### src/rtl/axil_regfile_pkg.sv
// Shared types and constants for the AXI-Lite slave register file.
// Holds FSM encodings, the miss-read pattern and the default window base.
package axil_regfile_pkg;

    localparam logic [31:0] DEF_BASE_ADDR = 32'h0000_1000;
    localparam logic [31:0] MISS_DATA     = 32'hBAD0_ADD0;

    typedef enum logic {
        WS_COLLECT,
        WS_RESP
    } ws_t;

    typedef enum logic {
        RS_IDLE,
        RS_DATA
    } rs_t;

endpackage

### src/rtl/axil_slave_regfile_if.sv
// AXI-Lite bus bundle between a master and the register-file slave.
// Clock and reset travel as plain ports beside it.
interface axil_slave_regfile_if;

    logic [31:0] S_AXI_AWADDR;
    logic        S_AXI_AWVALID;
    logic        S_AXI_AWREADY;
    logic [31:0] S_AXI_WDATA;
    logic        S_AXI_WVALID;
    logic        S_AXI_WREADY;
    logic        S_AXI_BVALID;
    logic        S_AXI_BREADY;
    logic [31:0] S_AXI_ARADDR;
    logic        S_AXI_ARVALID;
    logic        S_AXI_ARREADY;
    logic [31:0] S_AXI_RDATA;
    logic        S_AXI_RVALID;
    logic        S_AXI_RREADY;

    modport slave (
        input  S_AXI_AWADDR, S_AXI_AWVALID,
        output S_AXI_AWREADY,
        input  S_AXI_WDATA, S_AXI_WVALID,
        output S_AXI_WREADY,
        output S_AXI_BVALID,
        input  S_AXI_BREADY,
        input  S_AXI_ARADDR, S_AXI_ARVALID,
        output S_AXI_ARREADY,
        output S_AXI_RDATA, S_AXI_RVALID,
        input  S_AXI_RREADY
    );

    modport master (
        output S_AXI_AWADDR, S_AXI_AWVALID,
        input  S_AXI_AWREADY,
        output S_AXI_WDATA, S_AXI_WVALID,
        input  S_AXI_WREADY,
        input  S_AXI_BVALID,
        output S_AXI_BREADY,
        output S_AXI_ARADDR, S_AXI_ARVALID,
        input  S_AXI_ARREADY,
        input  S_AXI_RDATA, S_AXI_RVALID,
        output S_AXI_RREADY
    );

endinterface

### src/rtl/axil_reg_array.sv
// Register storage: one synchronous write port, one combinational read port.
// All words clear to zero on asynchronous reset.
module axil_reg_array #(
    parameter int NUM_REGS = 16,
    parameter int IW       = $clog2(NUM_REGS)
) (
    input  logic          clk,
    input  logic          rst,
    input  logic          we,
    input  logic [IW-1:0] waddr,
    input  logic [31:0]   wdata,
    input  logic [IW-1:0] raddr,
    output logic [31:0]   rdata
);

    logic [31:0] mem [NUM_REGS];

    always_ff @(posedge clk or posedge rst) begin
        if (rst) begin
            for (int i = 0; i < NUM_REGS; i++) begin
                mem[i] <= '0;
            end
        end else if (we) begin
            mem[waddr] <= wdata;
        end
    end

    assign rdata = mem[raddr];

endmodule

### src/rtl/axil_slave_regfile.sv
// AXI-Lite slave exposing NUM_REGS 32-bit registers at BASE_ADDR.
// Independent write (collect AW/W, respond) and read (capture, hold) FSMs.
module axil_slave_regfile
    import axil_regfile_pkg::*;
#(
    parameter logic [31:0] BASE_ADDR = DEF_BASE_ADDR,
    parameter int          NUM_REGS  = 16
) (
    input  logic ACLK,
    input  logic ARESET,
    axil_slave_regfile_if.slave s_axi
);

    localparam int          IW   = $clog2(NUM_REGS);
    localparam logic [31:0] SPAN = 32'(4 * NUM_REGS);

    ws_t         ws;
    logic        aw_cap;
    logic        w_cap;
    logic [31:0] awaddr_q;
    logic [31:0] wdata_q;
    logic        aw_fire;
    logic        w_fire;
    logic        commit;
    logic [31:0] waddr;
    logic [31:0] wdata;
    logic [31:0] woff;
    logic        whit;

    rs_t         rs;
    logic [31:0] rdata_q;
    logic        ar_fire;
    logic [31:0] roff;
    logic        rhit;
    logic [31:0] rd_word;

    // Readys are gated by reset so nothing is accepted while it is held.
    assign s_axi.S_AXI_AWREADY = !ARESET && (ws == WS_COLLECT) && !aw_cap;
    assign s_axi.S_AXI_WREADY  = !ARESET && (ws == WS_COLLECT) && !w_cap;
    assign s_axi.S_AXI_BVALID  = (ws == WS_RESP);

    assign aw_fire = s_axi.S_AXI_AWVALID && s_axi.S_AXI_AWREADY;
    assign w_fire  = s_axi.S_AXI_WVALID  && s_axi.S_AXI_WREADY;
    assign commit  = (ws == WS_COLLECT)
                   && (aw_cap || aw_fire)
                   && (w_cap  || w_fire);

    // Bypass the holding registers when a channel lands on the commit edge.
    assign waddr = aw_cap ? awaddr_q : s_axi.S_AXI_AWADDR;
    assign wdata = w_cap  ? wdata_q  : s_axi.S_AXI_WDATA;
    assign woff  = waddr - BASE_ADDR;
    assign whit  = woff < SPAN;

    always_ff @(posedge ACLK or posedge ARESET) begin
        if (ARESET) begin
            ws       <= WS_COLLECT;
            aw_cap   <= 1'b0;
            w_cap    <= 1'b0;
            awaddr_q <= '0;
            wdata_q  <= '0;
        end else begin
            unique case (ws)
                WS_COLLECT: begin
                    if (commit) begin
                        aw_cap <= 1'b0;
                        w_cap  <= 1'b0;
                        ws     <= WS_RESP;
                    end else begin
                        if (aw_fire) begin
                            aw_cap   <= 1'b1;
                            awaddr_q <= s_axi.S_AXI_AWADDR;
                        end
                        if (w_fire) begin
                            w_cap   <= 1'b1;
                            wdata_q <= s_axi.S_AXI_WDATA;
                        end
                    end
                end
                WS_RESP: begin
                    if (s_axi.S_AXI_BREADY) begin
                        ws <= WS_COLLECT;
                    end
                end
                default: ws <= WS_COLLECT;
            endcase
        end
    end

    assign s_axi.S_AXI_ARREADY = !ARESET && (rs == RS_IDLE);
    assign s_axi.S_AXI_RVALID  = (rs == RS_DATA);
    assign s_axi.S_AXI_RDATA   = rdata_q;

    assign ar_fire = s_axi.S_AXI_ARVALID && s_axi.S_AXI_ARREADY;
    assign roff    = s_axi.S_AXI_ARADDR - BASE_ADDR;
    assign rhit    = roff < SPAN;

    // Read port sees the pre-edge contents, so a same-edge write returns old data.
    always_ff @(posedge ACLK or posedge ARESET) begin
        if (ARESET) begin
            rs      <= RS_IDLE;
            rdata_q <= '0;
        end else begin
            unique case (rs)
                RS_IDLE: begin
                    if (ar_fire) begin
                        rdata_q <= rhit ? rd_word : MISS_DATA;
                        rs      <= RS_DATA;
                    end
                end
                RS_DATA: begin
                    if (s_axi.S_AXI_RREADY) begin
                        rs <= RS_IDLE;
                    end
                end
                default: rs <= RS_IDLE;
            endcase
        end
    end

    axil_reg_array #(
        .NUM_REGS (NUM_REGS),
        .IW       (IW)
    ) u_regs (
        .clk   (ACLK),
        .rst   (ARESET),
        .we    (commit && whit),
        .waddr (woff[IW+1:2]),
        .wdata (wdata),
        .raddr (roff[IW+1:2]),
        .rdata (rd_word)
    );

endmodule

### src/flat_wrapper.sv
// flat-port wrapper written by rule: the top's interface ports become plain ports
module axil_slave_regfile_flat import axil_regfile_pkg::*;
#(
    parameter logic [31:0] BASE_ADDR = DEF_BASE_ADDR,
    parameter int          NUM_REGS  = 16
)
  (ACLK, ARESET, s_axi_S_AXI_AWADDR, s_axi_S_AXI_AWVALID, s_axi_S_AXI_AWREADY, s_axi_S_AXI_WDATA, s_axi_S_AXI_WVALID, s_axi_S_AXI_WREADY, s_axi_S_AXI_BVALID, s_axi_S_AXI_BREADY, s_axi_S_AXI_ARADDR, s_axi_S_AXI_ARVALID, s_axi_S_AXI_ARREADY, s_axi_S_AXI_RDATA, s_axi_S_AXI_RVALID, s_axi_S_AXI_RREADY);
  axil_slave_regfile_if s_axi_i ();
  input  logic ACLK;
  input  logic ARESET;
  input wire logic [$bits(s_axi_i.S_AXI_AWADDR)-1:0] s_axi_S_AXI_AWADDR;
  input wire logic [$bits(s_axi_i.S_AXI_AWVALID)-1:0] s_axi_S_AXI_AWVALID;
  output wire logic [$bits(s_axi_i.S_AXI_AWREADY)-1:0] s_axi_S_AXI_AWREADY;
  input wire logic [$bits(s_axi_i.S_AXI_WDATA)-1:0] s_axi_S_AXI_WDATA;
  input wire logic [$bits(s_axi_i.S_AXI_WVALID)-1:0] s_axi_S_AXI_WVALID;
  output wire logic [$bits(s_axi_i.S_AXI_WREADY)-1:0] s_axi_S_AXI_WREADY;
  output wire logic [$bits(s_axi_i.S_AXI_BVALID)-1:0] s_axi_S_AXI_BVALID;
  input wire logic [$bits(s_axi_i.S_AXI_BREADY)-1:0] s_axi_S_AXI_BREADY;
  input wire logic [$bits(s_axi_i.S_AXI_ARADDR)-1:0] s_axi_S_AXI_ARADDR;
  input wire logic [$bits(s_axi_i.S_AXI_ARVALID)-1:0] s_axi_S_AXI_ARVALID;
  output wire logic [$bits(s_axi_i.S_AXI_ARREADY)-1:0] s_axi_S_AXI_ARREADY;
  output wire logic [$bits(s_axi_i.S_AXI_RDATA)-1:0] s_axi_S_AXI_RDATA;
  output wire logic [$bits(s_axi_i.S_AXI_RVALID)-1:0] s_axi_S_AXI_RVALID;
  input wire logic [$bits(s_axi_i.S_AXI_RREADY)-1:0] s_axi_S_AXI_RREADY;
  assign s_axi_i.S_AXI_AWADDR = s_axi_S_AXI_AWADDR;
  assign s_axi_i.S_AXI_AWVALID = s_axi_S_AXI_AWVALID;
  assign s_axi_S_AXI_AWREADY = s_axi_i.S_AXI_AWREADY;
  assign s_axi_i.S_AXI_WDATA = s_axi_S_AXI_WDATA;
  assign s_axi_i.S_AXI_WVALID = s_axi_S_AXI_WVALID;
  assign s_axi_S_AXI_WREADY = s_axi_i.S_AXI_WREADY;
  assign s_axi_S_AXI_BVALID = s_axi_i.S_AXI_BVALID;
  assign s_axi_i.S_AXI_BREADY = s_axi_S_AXI_BREADY;
  assign s_axi_i.S_AXI_ARADDR = s_axi_S_AXI_ARADDR;
  assign s_axi_i.S_AXI_ARVALID = s_axi_S_AXI_ARVALID;
  assign s_axi_S_AXI_ARREADY = s_axi_i.S_AXI_ARREADY;
  assign s_axi_S_AXI_RDATA = s_axi_i.S_AXI_RDATA;
  assign s_axi_S_AXI_RVALID = s_axi_i.S_AXI_RVALID;
  assign s_axi_i.S_AXI_RREADY = s_axi_S_AXI_RREADY;
  axil_slave_regfile #(.BASE_ADDR(BASE_ADDR), .NUM_REGS(NUM_REGS)) u_core (.ACLK(ACLK), .ARESET(ARESET), .s_axi(s_axi_i));
endmodule
### config.mk
export PLATFORM = ihp-sg13g2
export DESIGN_NAME = axil_slave_regfile_flat
export DESIGN_NICKNAME = d
export VERILOG_FILES = /design/src/rtl/axil_regfile_pkg.sv /design/src/rtl/axil_slave_regfile_if.sv /design/src/rtl/axil_reg_array.sv /design/src/rtl/axil_slave_regfile.sv /design/src/flat_wrapper.sv
export SDC_FILE = /design/constraint.sdc
export NUM_CORES = 1
export LEC_CHECK = 0
export ABC_CLOCK_PERIOD_IN_PS = 20800
export BUFFER_PORTS_ARGS = -buffer_cell sg13g2_buf_2
export CORE_MARGIN = 35
export CORE_UTILIZATION = 35
export DETAILED_ROUTE_END_ITERATION = 8
export PLACE_DENSITY = 0.6
export SLEW_MARGIN = 20
export SYNTH_ARGS = -nofsm -noshare
export SYNTH_HDL_FRONTEND = slang
export SYNTH_SLANG_ARGS = --single-unit
### constraint.sdc
create_clock -name ACLK -period 20.8 [get_ports ACLK]
set_input_delay 6.24 -clock ACLK [delete_from_list [all_inputs] [get_ports ACLK]]
set_output_delay 6.24 -clock ACLK [all_outputs]
set_load 0.02 [all_outputs]
After elaboration in Yosys (flattened, before gate mapping)
Index checks and enable logic that the tools add are counted.
Widths: inputs -> output; s select.
{"block": "totals", "reg_bits": 612, "elab_cells": 77}
{"block": "op_classes", "n_addsub": 2, "magnitude_cmp": 5, "muxes": 19, "bitwise": 5, "reduce_logical": 23}
{"op": "$bwmux 512", "count": 1}
{"op": "$mux 32", "count": 6}
{"op": "$bmux 32 s4", "count": 1}
{"op": "$demux 32 s4", "count": 1}
{"op": "$lt 32x7->1 const B", "count": 2}
{"op": "$sub 32x13->32 const B", "count": 2}
{"op": "$logic_and 1x1->1", "count": 11}
{"op": "$ge 5x5->1 const B", "count": 2}
{"op": "$not 4->5", "count": 2}
{"op": "$mux 1", "count": 8}
{"op": "$reduce_and 2->1", "count": 3}
{"op": "$reduce_and 3->1", "count": 2}
{"op": "$lt 5x1->1 const B", "count": 1}
{"op": "$pmux 1 s2", "count": 2}
{"op": "$reduce_bool 2->1", "count": 2}
{"op": "$logic_not 1->1", "count": 3}
{"op": "$not 1->1", "count": 3}
{"op": "$logic_or 1x1->1", "count": 2}

Depth between registers and ports, before layout
Gate-level depths: netlist of the first run.
{"block": "depth", "ltp_word": 9, "mapped_depth": 11}

Modules after synthesis
A second synthesis of the first run with hierarchy kept.
{"block": "hier_totals", "cells_unflattened": 1829, "hier_area_um2": 51937.7}
{"mod": "axil_reg_array", "instances": 1, "cells_each": 1457, "area_each_um2": 43704.7, "seq_area_each_um2": 25082.3}
{"mod": "axil_slave_regfile", "instances": 1, "cells_each": 372, "area_each_um2": 8233.1, "seq_area_each_um2": 4800.9}

Worst setup path before layout of the first run
No wires, ideal clock.
{"block": "synth_path", "kind": "input-to-output", "from": "input port ARESET", "to": "output port s_axi_S_AXI_AWREADY", "t_arrival_ps": 6573, "required_ps": 14560, "path_slack_ps": 7987, "stages": 2, "cell_sequence": "buf_4 nor3_1"}
{"block": "synth_via", "elab_chain_cells": 3}
{"item": "from (decl)", "line": "flat_wrapper.sv:10", "rtl": "input logic ARESET;"}
{"item": "$logic_not 1->1", "line": "axil_slave_regfile.sv:38", "rtl": "assign s_axi.S_AXI_AWREADY = !ARESET && (ws == WS_COLLECT) && !aw_cap;"}
{"item": "$logic_and 1x1->1 (2 in series)", "line": "axil_slave_regfile.sv:38"}
{"item": "to (decl)", "line": "flat_wrapper.sv:13", "rtl": "output wire logic [$bits(s_axi_i.S_AXI_AWREADY)-1:0] s_axi_S_AXI_AWREADY;"}
No other way between the ends.

Worst setup path after layout of the first run
Ends and elaborated chain as after synthesis.

==> run_results.csv, run 1 <==
group,metric,value,unit
yosys,synth_xor_area_frac,0,
route,first_pass_iters,4,
finish,finish.utilization,0.383,
grt,track_usage,0.0623,
route,viasPerCell,7.48,
yosys,synth-compound-area-share,0.0101,
power_and_ir_drop,clockPowerShare,0.347,
yosys,netlist_top_cells_area,"dfrbpq_1, mux2_1, mux4_1, buf_16, buf_1",
worst_setup_path,slowest_delay,0.15,ns
timing,slew_headroom,0.717,
clocking,cts-root-buf,"buf_16",
worst_setup_path,crit_chain,"buf_2, nor3_1, buf_2",
yosys,yosysWarnings,1,
yosys,synth_top_cell_area_share,0.570,
route,drt-metal2-wl,53.8,mm
worst_setup_path,critical-path-top-delay-family,"buffers and inverters",
clocking,htree_levels,4,
grt,grt_overflow,0,
clocking,path_clk_slew,0.02,ns
placed_design,dp_hpwl,74.9,mm
worst_setup_path,cp.required,14.56,ns
floorplanning,fp.dieW,457,µm
timing,min_period_over_period,0.620,
job,drv_cap,0,
worst_setup_path,cp-start-kind,"input pin",
clocking,cts_hold_buffers,0,
yosys,ys_seq_area_frac,0.570,
timing,setup_violations,0,
route,highest_layer,"Metal5",
timing,rsz0062_at_grt,"no",
power_and_ir_drop,pwr_density_cell,53.1,mW/mm²
power_and_ir_drop,power.sequential.fraction,0.564,
timing,fmax,77.5,MHz
power_and_ir_drop,internal_power,0.00247,W
grt,grt_max_degree,17,
power_and_ir_drop,swShare,0.174,
worst_setup_path,cp.buffers_inverters,2,
worst_setup_path,cp_max_fo,4,
grt,antenna_found_initial,1,
power_and_ir_drop,p_leak,6100,nW
status,run_status,"finished with violations",
power_and_ir_drop,combPwrFrac,0.089,
route,drt_iter0_markers,662,
route,routed-wl-metal3,47.3,mm
timing,min_period,12.90,ns
finish,antenna_cells,0,
finish,filler_cell_count,8532,
yosys,synth_top_area_cell,"dfrbpq_1",
worst_setup_path,path_class,"in -> out",
worst_setup_path,cp_common_cell,"buf_2",
worst_setup_path,critPathCaptureType,"output pin",
clocking,cts_resized,0,
finish,area_growth,7.91,%
timing,finClkSkew,0.0167,ns
clocking,cts_setup_buffers,0,
min_path,min-delay-path-class,"reg -> reg",
floorplanning,rows,101,
yosys,synth.mux.area_fraction,0.326,
placed_design,gp_congestion,0.505,
route,routed_wl,102,mm
route,wl_metal4,704,µm
power_and_ir_drop,peakVddDrop,0.000614,V
timing,timing.final.hold_violations,0,
floorplanning,coreArea,0.148,mm²
yosys,synthCells,1758,
clocking,cts_made_buffers,94,
yosys,synth_area_per_cell,29.8,µm²
timing,drv_slew,0,
route,vias,15700,
power_and_ir_drop,netSwitchingPower,0.000523,W
placed_design,portBuffers,135,
yosys,ys_types,28,
floorplanning,start_util,0.355,
yosys,synth_comb_area_leader,"multiplexers",
yosys,synthSimpleGateAreaFrac,0.0165,
status,violations,"max-fanout violations",
floorplanning,die_area,0.209,mm²
yosys,syn_area,0.0524,mm²
route,route.detailed.drc,0,
floorplanning,ios,140,
yosys,ys_ff_latch,610,
timing,finalSetupTns,0,ns
timing,worst_slew_pin_slew,0.709,ns
worst_setup_path,slowest_stage,"nor3_1",
grt,grt_pass1_wl,149,mm
yosys,synthesis.nets,1861,
grt,grt_pass1_vias,17600,
clocking,clockBufferDepth,3,
route,ant_nets,0,
route,drt-wirelength-per-cell,48.6,µm
floorplanning,tap_cells,0,
finish,drive_above_1_share,0.121,
worst_setup_path,arrival,6.66,ns
clocking,clkLatencyLatePin,0.35,ns
clocking,cts_tree,"done",
timing,drv_fanout,1,
clocking,cts.sinks,610,
floorplanning,die_h,457,µm
finish,fin_nets,2196,
[final timing paths]
check / slack (ns) / end / cells past startpoint / start
max: 7.90 / s_axi_S_AXI_AWREADY / 3 / ARESET
min: 0.29 / u_core.s_axi.S_AXI_RDATA[11]$_DFFE_PP0P_ / 2 / u_core.s_axi.S_AXI_RDATA[11]$_DFFE_PP0P_
max reg2reg: 16.86 / u_core.u_regs.mem[462]$_DFFE_PP0P_ / 13 / u_core.aw_cap$_DFFE_PP0P_
min reg2reg: 0.29 / u_core.s_axi.S_AXI_RDATA[11]$_DFFE_PP0P_ / 2 / u_core.s_axi.S_AXI_RDATA[11]$_DFFE_PP0P_
max in group asynchronous: 12.29 / u_core.u_regs.mem[304]$_DFFE_PP0P_ / 12 / ARESET
min in group asynchronous: 6.42 / u_core.w_cap$_DFFE_PP0P_ / 3 / ARESET
[cell usage in the layout, fill, tap and decap left out]
| master | count |
|---|---|
| buf_16 | 98 |
| o21ai_1 | 5 |
| nand2_1 | 8 |
| nand4_1 | 7 |
| nor2_1 | 13 |
| nor2b_1 | 2 |
| a22oi_1 | 37 |
| nor4_1 | 15 |
| nor4_2 | 3 |
| dfrbpq_1 | 610 |
| mux2_1 | 607 |
| inv_2 | 1 |
| inv_1 | 54 |
| mux4_1 | 160 |
| a21o_1 | 1 |
| buf_2 | 135 |
| and2_1 | 2 |
| nand2b_1 | 2 |
| nand3b_1 | 2 |
| nand3_1 | 1 |
| nor3_2 | 16 |
| buf_1 | 303 |
| nor3_1 | 5 |
| or4_1 | 1 |
| a21oi_1 | 6 |
| a21oi_2 | 1 |
[layout make-up]
cell class              instances  area (µm²)  area share
multi-input cells             894       18500       0.327
repair buffers                438        3420      0.0605
clock buffers                  98        4450      0.0786
flip-flops and latches        610       29900       0.528
inverters                      55         301     0.00533
[cell usage after synthesis]
cell,count
buf_1,103
buf_2,23
a21o_1,1
a21oi_2,1
buf_8,18
nor3_2,16
a22oi_1,37
dfrbpq_1,610
buf_4,5
a21oi_1,6
nand3b_1,2
nor2_1,13
and2_1,2
nor2b_1,2
mux4_1,160
nand2b_1,2
or4_1,1
nand2_1,8
inv_2,1
o21ai_1,5
nor3_1,5
mux2_1,607
nor4_1,15
nand3_1,1
nand4_1,7
inv_1,54
nor4_2,3
buf_16,50
[metal layers]
layer,GRT usage,vias up
Metal1,-,7816
Metal4,0.000295,2
Metal5,0,-
Metal2,0.147,7740
Metal3,0.105,108
[cells by family after synthesis]
logic type	after synthesis
simple gates	77
buf+inv	254
compound gates	50
mux	767
flops	610
[power groups by stage]
| stage | Clock, W | Sequential (W) | Combinational [W] |
|---|---|---|---|
| finish | 0.00104 | 0.00169 | 0.000267 |
| floorplan | 0 | 0.00172 | 0.000208 |
| global placement | 0 | 0.00170 | 0.000261 |
| detailed placement | 0 | 0.00171 | 0.000268 |
| CTS | 0.00104 | 0.00169 | 0.000269 |
| global route | 0.00108 | 0.00170 | 0.000290 |
[worst min-delay path, cell delays in order (launching register included)]
cell and delay, ns:
dfrbpq_1 0.17, inv_1 0.03, a22oi_1 0.05
[state kept, by name, indices dropped and copies added, names as in the netlist]
| name | flops |
|---|---|
| u_core.s_axi.S_AXI_BVALID | 1 |
| u_core.wdata_q | 32 |
| u_core.s_axi.S_AXI_RVALID | 1 |
| u_core.awaddr_q | 30 |
| u_core.u_regs.mem | 512 |
| u_core.w_cap | 1 |
| u_core.s_axi.S_AXI_RDATA | 32 |
| u_core.aw_cap | 1 |
[per-stage QoR]
step	std cells	power [W]	hold WS (ns)	worst slack, ns	instance area [µm²]
2_1_floorplan	1758	0.00193	0.289	7.99	52400
3_3_place_gp	1997	0.00196	0.291	7.87	52100
3_5_place_dp	1997	0.00197	0.290	7.89	52100
4_1_cts	2095	0.00300	0.298	7.89	56600
5_1_grt	2095	0.00307	0.307	7.86	56600
6_report	2095	0.00300	0.293	7.90	56600
(Power assumes the default switching activity.)
==> run 2, diff against run 1 <==
Settings changed: ABC_CLOCK_PERIOD_IN_PS 20800 to 12550.
Clock period 20.8 ns to 12.55 ns, I/O delays scaled along.
==> run 2 against run 1 <==
Effect of this change:
- sequential share of layout area about the same
- cell count up 0.24%
- total power up 65%
- first-iteration DRC count up 6.3%
- clock power up 65%
- die area unchanged
- critical path depth unchanged
- the run still ends with max-fanout violations unresolved
- hold slack better by 0.0023 ns
- register-to-register slack worse by 8.0 ns
- flip-flop and latch count unchanged
==> run_results.csv, run 2 (same netlist as run 1, synthesis figures left out) <==
group,metric,value,unit
timing,drv_slew,0,
timing,drv_fanout,1,
timing,holdWs,0.296,ns
floorplanning,die_area,0.209,mm²
finish,final_common_cell,"dfrbpq_1",
worst_setup_path,cp-start-kind,"input pin",
grt,track_usage,0.0623,
clocking,clockBufferDepth,3,
status,run_status,"finished with violations",
min_path,min-delay-path-class,"reg -> reg",
worst_setup_path,cp.required,8.78,ns
timing,worst_slack,4.55,ns
grt,grtUsagemetal4,0.000453,
clocking,clkLatencyLatePin,0.33,ns
finish,fin_nets,2201,
route,first_pass_iters,5,
clocking,cts_setup_buffers,0,
clocking,cts-root-buf,"buf_16",
route,viasPerCell,7.49,
floorplanning,ios,140,
floorplanning,die_h,457,µm
placed_design,dpl_worst_slack,4.46,ns
finish,regMostFlops,"u_core.u_regs.mem",
timing,slew_headroom,0.725,
grt,grt_pass1_wl,150,mm
route,wl_metal4,925,µm
worst_setup_path,cp_max_fo,4,
status,violations,"max-fanout violations",
finish,final_cell_mix,"dfrbpq_1, mux2_1, buf_1, mux4_1, buf_2",
floorplanning,coreArea,0.148,mm²
clocking,htree_levels,4,
job,drv_cap,0,
grt,use_metal2,0.149,
placed_design,portBuffers,135,
route,route.detailed.drc,0,
floorplanning,rows,101,
route,vias,15700,
grt,grt_pass1_vias,17900,
clocking,cts_hold_buffers,0,
route,ant_nets,0,
worst_setup_path,arrival,4.23,ns
timing,setup_violations,0,
power_and_ir_drop,pwr_density_cell,87.7,mW/mm²
grt,use_metal3,0.104,
timing,min_period_over_period,0.637,
power_and_ir_drop,peakVddDrop,0.00137,V
worst_setup_path,critPathCaptureType,"output pin",
route,drt_iter0_markers,704,
timing,finalSetupTns,0,ns
floorplanning,tap_cells,0,
floorplanning,fp.dieW,457,µm
grt,grt_overflow,0,
grt,grt_max_degree,17,
clocking,cts_tree,"done",
power_and_ir_drop,p_leak,6110,nW
worst_setup_path,path_class,"in -> out",
timing,fmax,125,MHz
floorplanning,start_util,0.355,
finish,filler_cell_count,8490,
power_and_ir_drop,finalPower,0.00496,W
timing,finClkSkew,0.0105,ns
clocking,path_clk_slew,0.02,ns
clocking,cts_made_buffers,94,
route,routed-wl-metal3,46.9,mm
route,drt-wirelength-per-cell,48.5,µm
finish,area_growth,7.98,%
finish,antenna_cells,0,
clocking,cts_resized,0,
timing,worst_slew_pin_slew,0.690,ns
placed_design,dp_hpwl,75.0,mm
grt,antenna_found_initial,0,
route,routed_wl,102,mm
timing,rsz0062_at_grt,"no",
timing,timing.final.hold_violations,0,
timing,min_period,8.00,ns
grt,top_usage_layer,"Metal2",
placed_design,gp_congestion,0.504,
finish,largest_reg_flops,512,
route,drt-metal2-wl,54.0,mm
clocking,cts.sinks,610,
finish,drive_above_1_share,0.121,
==> run 2: changes by cell type in the layout (fill, tap and decap cells not counted), sizes merged <==
cell and delta:
buf +5
==> run 2: power breakdown <==
part	switching [W]	internal (W)
combinational	0.000241	0.000196
clock	0.000580	0.00113
sequential	0.0000382	0.00277
==> run 2: worst max-delay path: stages <==
cell	delay, ns
buf_2	0.11
nor2_1	0.19
buf_2	0.16
==> run 2: layer usage <==
| layer | part of all wire | vias up |
|---|---|---|
| Metal2 | 0.53 | 7810 |
| Metal1 | - | 7813 |
| Metal3 | 0.46 | 104 |
| Metal4 | 0.0091 | 0 |
| Metal5 | 0 | - |
==> run 2: worst paths after layout <==
kind / endpoint / from / depth (start not counted) / slack, ns
max: s_axi_S_AXI_ARREADY / ARESET / 3 / 4.55
min: u_core.s_axi.S_AXI_RDATA[25]$_DFFE_PP0P_ / u_core.s_axi.S_AXI_RDATA[25]$_DFFE_PP0P_ / 2 / 0.30
max reg2reg: u_core.u_regs.mem[451]$_DFFE_PP0P_ / u_core.aw_cap$_DFFE_PP0P_ / 11 / 8.88
min reg2reg: u_core.s_axi.S_AXI_RDATA[25]$_DFFE_PP0P_ / u_core.s_axi.S_AXI_RDATA[25]$_DFFE_PP0P_ / 2 / 0.30
max in group asynchronous: u_core.u_regs.mem[273]$_DFFE_PP0P_ / ARESET / 11 / 6.75
min in group asynchronous: u_core.w_cap$_DFFE_PP0P_ / ARESET / 2 / 3.76
==> run 2: metrics by stage <==
step	std cells	area (µm²)	utilization
3_5_place_dp	2002	52200	0.353
6_report	2100	56600	0.383
3_3_place_gp	2002	52200	0.353
5_1_grt	2100	56600	0.383
4_1_cts	2100	56600	0.383
2_1_floorplan	1758	52400	-
==> run 2: layout make-up <==
type,count,area (µm²),share of cell area
Clock buffer,98,4450,0.0785
Inverter,55,301,0.00532
Multi-Input combinational cell,894,18500,0.327
Sequential cell,610,29900,0.528
Timing Repair Buffer,443,3460,0.0611
